File: src/rtl/seg_pkg.sv
// Shared constants for the seven-segment scan driver: hex glyph table (active-high, bit 0 = a)
// and the segment-off / decimal-point bit definitions.
package seg_pkg;

  // Entry 15 first so that HEX_SEG_TABLE[n] is the glyph for hex digit n.
  localparam logic [15:0][6:0] HEX_SEG_TABLE = {
    7'h71, 7'h79, 7'h5E, 7'h39, 7'h7C, 7'h77, 7'h6F, 7'h7F,
    7'h07, 7'h7D, 7'h6D, 7'h66, 7'h4F, 7'h5B, 7'h06, 7'h3F
  };

  localparam logic [7:0] SEG_OFF = 8'h00;
  localparam int         DP_BIT  = 7;

  function automatic logic [7:0] seg_polarity(input logic [7:0] pattern, input logic active_low);
    return active_low ? ~pattern : pattern;
  endfunction

endpackage

File: src/rtl/hex_to_seg7.sv
// Combinational hex nibble to active-high seven-segment pattern (bit 0 = a .. bit 6 = g).
module hex_to_seg7
  import seg_pkg::*;
(
  input  logic [3:0] nibble,
  output logic [6:0] pattern
);

  // Table lookup; polarity is applied by the caller.
  always_comb begin
    pattern = HEX_SEG_TABLE[nibble];
  end

endmodule

File: src/rtl/seg_scan_display.sv
// Time-multiplexed seven-segment driver with frame-aligned (tear-free) value updates.
// Optional macro SEG_LEADING_ZERO_BLANK_EN suppresses leading-zero digits.
module seg_scan_display
  import seg_pkg::*;
#(
  parameter int DIGITS         = 4,
  parameter int REFRESH_DIV    = 50000,
  parameter int SEG_ACTIVE_LOW = 1,
  parameter int DIG_ACTIVE_LOW = 1
) (
  input  logic                  clk,
  input  logic                  reset,
  input  logic [4*DIGITS-1:0]   value,
  input  logic [DIGITS-1:0]     dp_in,
  input  logic                  load,
  input  logic                  blank,
  output logic [7:0]            seg,
  output logic [DIGITS-1:0]     dig,
  output logic                  frame_done
);

  localparam int                IDX_W    = (DIGITS > 1) ? $clog2(DIGITS) : 1;
  localparam int                PRE_W    = $clog2(REFRESH_DIV);
  localparam logic              SEG_INV  = (SEG_ACTIVE_LOW != 0);
  localparam logic              DIG_INV  = (DIG_ACTIVE_LOW != 0);
  localparam logic [IDX_W-1:0]  IDX_LAST = IDX_W'(DIGITS - 1);
  localparam logic [PRE_W-1:0]  PRE_LAST = PRE_W'(REFRESH_DIV - 1);

  logic [PRE_W-1:0]    presc_r;
  logic [IDX_W-1:0]    idx_r;
  logic [4*DIGITS-1:0] shadow_r;
  logic [DIGITS-1:0]   shadow_dp_r;
  logic [4*DIGITS-1:0] pending_r;
  logic [DIGITS-1:0]   pend_dp_r;
  logic                pend_valid_r;
  logic [7:0]          seg_r;
  logic [DIGITS-1:0]   dig_r;
  logic                frame_done_r;

  logic                tick_s;
  logic                boundary_s;
  logic [3:0]          nibble_s;
  logic                dp_s;
  logic [6:0]          glyph_s;
  logic [DIGITS-1:0]   dig_onehot_s;
  logic                show_s;

  assign tick_s     = (presc_r == PRE_LAST);
  assign boundary_s = tick_s && (idx_r == IDX_LAST);

  // Prescaler, scan index and frame pulse.
  always_ff @(posedge clk) begin
    if (reset) begin
      presc_r      <= '0;
      idx_r        <= '0;
      frame_done_r <= 1'b0;
    end else begin
      frame_done_r <= boundary_s;
      if (tick_s) begin
        presc_r <= '0;
        idx_r   <= (idx_r == IDX_LAST) ? '0 : idx_r + IDX_W'(1);
      end else begin
        presc_r <= presc_r + PRE_W'(1);
      end
    end
  end

  // Pending/shadow buffering: the shadow only changes on a frame boundary so a frame never tears.
  always_ff @(posedge clk) begin
    if (reset) begin
      shadow_r     <= '0;
      shadow_dp_r  <= '0;
      pending_r    <= '0;
      pend_dp_r    <= '0;
      pend_valid_r <= 1'b0;
    end else if (boundary_s) begin
      if (load) begin
        shadow_r    <= value;
        shadow_dp_r <= dp_in;
      end else if (pend_valid_r) begin
        shadow_r    <= pending_r;
        shadow_dp_r <= pend_dp_r;
      end else begin
        shadow_r    <= shadow_r;
        shadow_dp_r <= shadow_dp_r;
      end
      pend_valid_r <= 1'b0;
    end else if (load) begin
      pending_r    <= value;
      pend_dp_r    <= dp_in;
      pend_valid_r <= 1'b1;
    end else begin
      pend_valid_r <= pend_valid_r;
    end
  end

  assign nibble_s = shadow_r[{idx_r, 2'b00} +: 4];
  assign dp_s     = shadow_dp_r[idx_r];

  hex_to_seg7 u_hex_to_seg7 (
    .nibble  (nibble_s),
    .pattern (glyph_s)
  );

  // One-hot select of the digit currently being scanned.
  always_comb begin
    dig_onehot_s        = '0;
    dig_onehot_s[idx_r] = 1'b1;
  end

`ifdef SEG_LEADING_ZERO_BLANK_EN
  logic [DIGITS-1:0] lit_s;
  logic              above_nz_s;

  // A digit is lit if it or any higher nibble is nonzero, it has a dp, or it is digit 0.
  always_comb begin
    lit_s      = '0;
    above_nz_s = 1'b0;
    for (int i = DIGITS - 1; i >= 0; i--) begin
      above_nz_s = above_nz_s | (|shadow_r[4*i +: 4]);
      lit_s[i]   = above_nz_s | shadow_dp_r[i] | (i == 0);
    end
    show_s = lit_s[idx_r];
  end
`else
  // Every digit is shown, leading zeros included.
  always_comb begin
    show_s = 1'b1;
  end
`endif

  // Registered, polarity-adjusted pin drivers.
  always_ff @(posedge clk) begin
    if (reset) begin
      seg_r <= seg_polarity(SEG_OFF, SEG_INV);
      dig_r <= {DIGITS{DIG_INV}};
    end else if (blank || !show_s) begin
      seg_r <= seg_polarity(SEG_OFF, SEG_INV);
      dig_r <= {DIGITS{DIG_INV}};
    end else begin
      seg_r <= seg_polarity({dp_s, glyph_s}, SEG_INV);
      dig_r <= dig_onehot_s ^ {DIGITS{DIG_INV}};
    end
  end

  assign seg        = seg_r;
  assign dig        = dig_r;
  assign frame_done = frame_done_r;

endmodule

File: config.mk
export PLATFORM = asap7
export DESIGN_NAME = seg_scan_display
export DESIGN_NICKNAME = d
export VERILOG_FILES = /design/src/rtl/seg_pkg.sv /design/src/rtl/hex_to_seg7.sv /design/src/rtl/seg_scan_display.sv
export SDC_FILE = /design/constraint.sdc
export NUM_CORES = 1
export LEC_CHECK = 0
export BUFFER_PORTS_ARGS = -buffer_cell BUFx4_ASAP7_75t_R
export CORE_MARGIN = 1
export CORE_UTILIZATION = 25
export CORNER = BC
export CTS_CLUSTER_DIAMETER = 15
export DETAILED_ROUTE_END_ITERATION = 7
export SETUP_SLACK_MARGIN = 2.0
export SLEW_MARGIN = 20
export SYNTH_ARGS = -nofsm -noshare
export SYNTH_HDL_FRONTEND = slang
export SYNTH_SLANG_ARGS = --single-unit
File: constraint.sdc
# times in ps, capacitances in fF
create_clock -name clk -period 310 [get_ports clk]
set_clock_uncertainty 15 [all_clocks]
set_input_delay 62 -clock clk [delete_from_list [all_inputs] [get_ports clk]]
set_output_delay 62 -clock clk [all_outputs]
set_load 10 [all_outputs]
==> results of run 1 <==
[per-stage QoR]
| stage | total power, mW | area (µm²) | setup WS, ps |
|---|---|---|---|
| floorplan | 0.4275 | 52.17 | 71.45 |
| global placement | 0.4419 | 57.24 | 38.27 |
| detailed placement | 0.4427 | 57.24 | 37.48 |
| CTS | 0.7116 | 59.19 | 39.68 |
| global route | 0.7257 | 59.19 | 29.63 |
| finish | 0.7065 | 59.19 | 40.02 |
[power by group]
part           switching (mW)  leakage [nW]  internal, mW  total [mW]
clock                   0.129          1.64         0.147       0.277
sequential            0.00801          11.4         0.358       0.366
combinational          0.0311          24.6        0.0326      0.0637
[worst max path at each step]
stage / cells past startpoint / start / endpoint
after floorplan: 8 / presc_r[1]$_SDFF_PP0_ / pending_r[10]$_SDFFE_PP0P_
after global placement: 5 / presc_r[0]$_SDFF_PP0_ / pend_dp_r[3]$_SDFFE_PP0P_
after detailed placement: 5 / presc_r[0]$_SDFF_PP0_ / pending_r[3]$_SDFFE_PP0P_
after CTS: 5 / presc_r[0]$_SDFF_PP0_ / pending_r[7]$_SDFFE_PP0P_
after global routing: 5 / presc_r[0]$_SDFF_PP0_ / pending_r[5]$_SDFFE_PP0P_
final: 5 / presc_r[0]$_SDFF_PP0_ / pending_r[3]$_SDFFE_PP0P_
[cell type report]
class | instances | area share
clock inverter | 3 | 0.004187
clock buffer | 12 | 0.02882
multi-input combinational | 255 | 0.4490
sequential | 72 | 0.3547
timing repair buffer | 42 | 0.07192
inverter | 53 | 0.03916
tap | 106 | 0.05222
[metal layers]
metal,vias to the layer above,GRT usage,wire length (µm)
M7,-,0,0
M6,0,0,0
M5,0,0.01770,35
M4,32,0.01619,63
M3,147,0.08318,428
M1,1454,-,-
M2,1803,0.09800,403
[state kept, by name (all words and copies together) (netlist names)]
name and count:
dig 4, seg 8, frame_done 1, idx_r 2, shadow_r 16, pend_valid_r 1
pending_r 16, presc_r 16, pend_dp_r 4, shadow_dp_r 4
[kinds of logic (layout without fill, tap and decap cells)]
| family | after synthesis | in the layout | synth area share |
|---|---|---|---|
| DFF | 72 | 72 | 0.4025 |
| buffers and inverters | 80 | 110 | 0.08804 |
| and+or+nand+nor | 139 | 139 | 0.2418 |
| AOI/OAI and AO/OA | 112 | 112 | 0.2554 |
| xor gates and xnor gates | 4 | 4 | 0.01230 |
[cell usage in the layout (no fill, tap or decap), drive strengths merged, types with 19 or more instances in the layout]
cell and n:
DFFHQN 72, AO21 22, NAND2 45, BUF 54, OA21 22, AND3 19
NOR2 26, OA211 49, INV 56
==> summary.md, run 1 <==
| Metric | Value |
|---|---|
| Async S/R FF share, synth | 0 |
| Final core occ | 0.2869 |
| Kind of cell adding the most delay to the critical path | simple AND/OR/NAND/NOR gates |
| Cell taking the most area after synthesis | DFFHQNx1 |
| Total Routing Usage GR | 0.04379 |
| Avg Cell Area, Syn | 0.1282 µm² |
| Min-delay src | reset |
| WP data required | 335 ps |
| Antenna cells | 0 |
| Sequential standard cell area | 21.00 µm² |
| Fin crit share | 0.8709 |
| Least-Margin Pin Slew | 105.4 ps |
| Clk sinks | 72 |
| Post-layout min period | 270.0 ps |
| Post-synth top flop | DFFHQNx1 |
| Final Hold Fails | 0 |
| Clock Path Buffers | 2 |
| Number of library cell types mapped by synthesis | 29 |
| R2r endpoint | pending_r[3]$_SDFFE_PP0P_ |
| IO buf count | 36 |
| Post-route setup TNS | 0 ps |
| DRT Pass-1 Iters | 2 |
| R2r setup slk | 40 ps |
| Initial drt markers | 80 |
| Critical Path Source Type | register |
| Post-detail-place hpwl | 652.7 µm |
| Ports | 37 |
| Number of synthesized register bits | 72 |
| Worst-path cell chain | OR4x1 -> OR4x1 -> OR5x1 -> NAND2x1 -> OA211x2 |
| First-pass GRT wire length | 1520 µm |
| Power Density | 11,930 mW/mm² |
| Worst hold slack | 14.46 ps |
| Seq/Total Area, Yosys | 0.4025 |
| Max-Cap Viols | 0 |
| Fmax | 3704 MHz |
| Reg2reg path depth | 5 |
| Peak supply drop | 2668 µV |
| Most common cell in the netlist | DFFHQNx1 |
| Effective utilization at floorplan | 0.2528 |
| Die H | 16.45 µm |
| Core Area | 206.3 µm² |
| Vias | 3,436 |
| H-tree depth | 3 |
| Synth warn | 1 |
| DR vias/cell | 6.328 |
| Num CTS Buffers | 9 |
| Layout Area Growth over Synthesis | 13.47% |
| Postcts setup bufs | 0 |
| WL per Instance | 1.713 µm |
| Top cells by area, synth | DFFHQNx1 (40%), OA211x2 (11%), NAND2x1 (7.5%), INVx1 (4.4%), NOR2x1 (4.4%) |
| CP Max Fanout | 20 |
| CTS tree | built |
| Crit path kind | register to register |
| Die Wd | 16.45 µm |
| Cells after synthesis | 407 |
| Clock root cell | BUFx4 |
| Status | finished, final reports clean |
| Static leakage | 37.60 nW |
| Net count, final | 457 |
| Hold EP | frame_done$_SDFF_PP0_ |
| Mapped Nets | 431 |
| Min-Delay Path Depth | 2 |
| Placed insts | 528 |
| Slew Viols, Final | 0 |
| Clk Latency, worst-skew pair | 48 ps |
| Max_slew headroom | 0.6707 |
| Final cell count without fillers | 543 |
| RSZ-0062 raised after global routing | false |
| Slowest-stage cell, CP | DFFHQNx1 |
| Post-detailed-route count of antenna-violating nets | 0 |
| # DRC | 0 |
| Top cells by count, synth | DFFHQNx1 (72), INVx1 (53), OA211x2 (49) |
| Max stage delay on crit path | 56 ps |
| Critical path capture point type | register |
| Pin count of the biggest net entering global routing | 43 |
| Global route total overflow | 0 |
| Tightest Hold Check Type | input port to register |
| Share of cells above drive strength 1 | 0.3616 |
| Worst r2r src | presc_r[0]$_SDFF_PP0_ |
| Clock transition time at the flip-flop clock pins of the worst setup and hold paths | 18 ps |
| Resized Gates After CTS | 0 |
| Fill count | 971 |
| Most Frequent Cell on Critical Path | OR4x1 |
| Setup Viol. Count Final | 0 |
| Vias in the first global route | 3,208 |
| Final WL | 930 µm |
| Synthesized cell area | 52.17 µm² |
| Synth top area share | 0.4025 |
| GP Congestion | 0.5005 |
| Core Rows | 53 |
| Hold buffers post-CTS | 0 |
| Multi-input gate area | 26.58 µm² |
| Die Area | 270.4 µm² |
| Critical Path AT | 295 ps |
| Buf/Inv on CP | 0 |
(Power assumes the default switching activity.)
==> inputs of run 2 (changes only) <==
CTS_BUF_LIST = BUFx8_ASAP7_75t_R   (was unset)
==> run 2 against run 1 <==
Compared with the run above:
- via count increased by 0.35%
- setup slack better by 0.42 ps
- flip-flop and latch count unchanged
- first-iteration DRC count shrank 33%
- die area unchanged
- power increased by 2.0%
- final cell count did not move
- routed wire length grew 0.65%
==> summary.md, run 2 (synthesis gave the netlist of run 1 again) <==
| Metric | Value |
|---|---|
| Status | finished, final reports clean |
| Final WL | 936 µm (+0.65%) |
| RSZ-0062 raised after global routing | false |
| Power Density | 12,140 mW/mm² (+1.7%) |
| Max-Cap Viols | 0 (unchanged) |
| Vias in the first global route | 3,216 (+0.25%) |
| Most frequent cells in the layout | DFFHQNx1 (72), INVx1 (53), OA211x2 (49) |
| Pre-CTS WS | 37.48 ps (unchanged) |
| Fmax | 3710 MHz (+0.16%) |
| WL per Instance | 1.724 µm (+0.65%) |
| Effective utilization at floorplan | 0.2528 (unchanged) |
| Share of cells above drive strength 1 | 0.3616 (unchanged) |
| Net count, final | 457 (unchanged) |
| DR vias/cell | 6.350 (+0.35%) |
| Placed insts | 528 (unchanged) |
| Slowest-stage cell, CP | DFFHQNx1 |
| CTS tree | built |
| Max_slew headroom | 0.6666 (-0.004061) |
| Critical path capture point type | register |
| Initial drt markers | 54 (-33%) |
| Post-detail-place hpwl | 652.7 µm (unchanged) |
| Die Area | 270.4 µm² (unchanged) |
| Hold buffers post-CTS | 0 (unchanged) |
| Vias | 3,448 (+0.35%) |
| Die H | 16.45 µm (unchanged) |
| Power consumption | 720.8 µW (+2.0%) |
| Core Rows | 53 (unchanged) |
| WP data required | 328 ps (-7 ps) |
| Post-place instance area | 57.24 µm² (unchanged) |
| First-pass GRT wire length | 1523 µm (+0.20%) |
| Tightest Hold Check Type | input port to register |
| Ports | 37 (unchanged) |
| M2 wire length | 403 µm (unchanged) |
| Buf/Inv on CP | 0 (unchanged) |
| Final worst slack | 40.44 ps (+0.4185 ps) |
| Worst-path cell chain | OR4x1 -> OR4x1 -> OR5x1 -> NAND2x1 -> OA211x2 |
| Critical Path Source Type | register |
| Total Routing Usage GR | 0.04379 (unchanged) |
| Critical Path AT | 288 ps (-7 ps) |
| Post-route design area | 59.38 µm² (+0.32%) |
| Worst hold slack | 22.53 ps (+8.077 ps) |
| Pin count of the biggest net entering global routing | 43 (unchanged) |
| Fin crit share | 0.8695 (-0.001350) |
| Clock root cell | BUFx8 |
| CP Max Fanout | 20 (unchanged) |
| IO buf count | 36 (unchanged) |
| Clk sinks | 72 (unchanged) |
| Setup Viol. Count Final | 0 (unchanged) |
| # DRC | 0 (unchanged) |
| Top Metal Used | M5 |
| Num CTS Buffers | 9 (unchanged) |
| Largest regs | pending_r: 16 flops, presc_r: 16 flops, shadow_r: 16 flops |
| DR WL M4 | 62 µm (-1.6%) |
| Final cell count without fillers | 543 (unchanged) |
| H-tree depth | 3 (unchanged) |
| Clock Path Buffers | 2 (unchanged) |
| Kind of cell adding the most delay to the critical path | simple AND/OR/NAND/NOR gates |
| Slew Viols, Final | 0 (unchanged) |
| Static leakage | 37.76 nW (+0.43%) |
| Layout Area Growth over Synthesis | 13.83% |
| Clock transition time at the flip-flop clock pins of the worst setup and hold paths | 13 ps (-6 ps) |
| Post-detailed-route count of antenna-violating nets | 0 (unchanged) |
| GP Congestion | 0.5005 (unchanged) |
| Final core occ | 0.2878 (+0.0009180) |
| Post-route setup TNS | 0 ps (unchanged) |
| Commonest non-fill, non-tap cell in the layout | DFFHQNx1 |
| Postcts setup bufs | 0 (unchanged) |
| Max stage delay on crit path | 55 ps (about the same) |
| Core Area | 206.3 µm² (unchanged) |
| Resized Gates After CTS | 0 (unchanged) |
| Clk Latency, worst-skew pair | 41 ps (-7 ps) |
| Peak supply drop | 2896 µV (+8.5%) |
| Most Frequent Cell on Critical Path | OR4x1 |
| Die Wd | 16.45 µm (unchanged) |
| Post-layout min period | 269.6 ps (-0.4185 ps) |
| Crit path kind | register to register |
| Final Hold Fails | 0 (unchanged) |
| Least-Margin Pin Slew | 106.7 ps (+1.300 ps) |
| Global route total overflow | 0 (unchanged) |
| DRT Pass-1 Iters | 2 (unchanged) |
| Antenna cells | 0 (unchanged) |
| M3 routed WL | 436 µm (+1.9%) |
-- run 2: cell types whose count changed in the layout (fill, tap and decap cells not counted) --
cell | before | now
BUFx4f | 1 | 0
INVx4 | 0 | 1
INVx2 | 0 | 1
BUFx12 | 1 | 0
BUFx8 | 0 | 10
BUFx24 | 1 | 0
BUFx4 | 45 | 36
-- run 2: final cells by class --
class	count	area (µm²)
clock buffers	10	1.750
fillers	971	146.9
clock inverters	5	0.3937
flip-flops and latches	72	21.00
inverters	53	2.318
well taps	106	3.091
repair buffers	42	4.257
multi-input cells	255	26.58
-- run 2: power by group --
part | internal (mW) | total (mW) | switching, mW
clock | 0.154 | 0.289 | 0.135
combinational | 0.0326 | 0.0638 | 0.0311
sequential | 0.360 | 0.368 | 0.00803
-- run 2: worst reg2reg max path, delay by kind of cell, from the launching register on --
kind	cells	stage delay, ps
AO/OA/AOI/OAI	1	38
flip-flops	1	55
AND/OR/NAND/NOR	4	155
-- run 2: path summary, 6_finish.rpt --
check	start	endpoint	slack [ps]	depth (start not counted)
setup / recovery	presc_r[0]$_SDFF_PP0_	pending_r[3]$_SDFFE_PP0P_	40	5
hold / removal	reset	frame_done$_SDFF_PP0_	23	2
setup reg to reg	presc_r[0]$_SDFF_PP0_	pending_r[3]$_SDFFE_PP0P_	40	5
hold reg to reg	pend_valid_r$_SDFFE_PP0P_	pend_valid_r$_SDFFE_PP0P_	28	2
-- run 2: layer usage --
metal	track usage	up-vias
M3	0.08420	142
M1	-	1454
M6	0	0
M5	0.01572	0
M7	0	-
M4	0.01707	32
M2	0.09773	1820
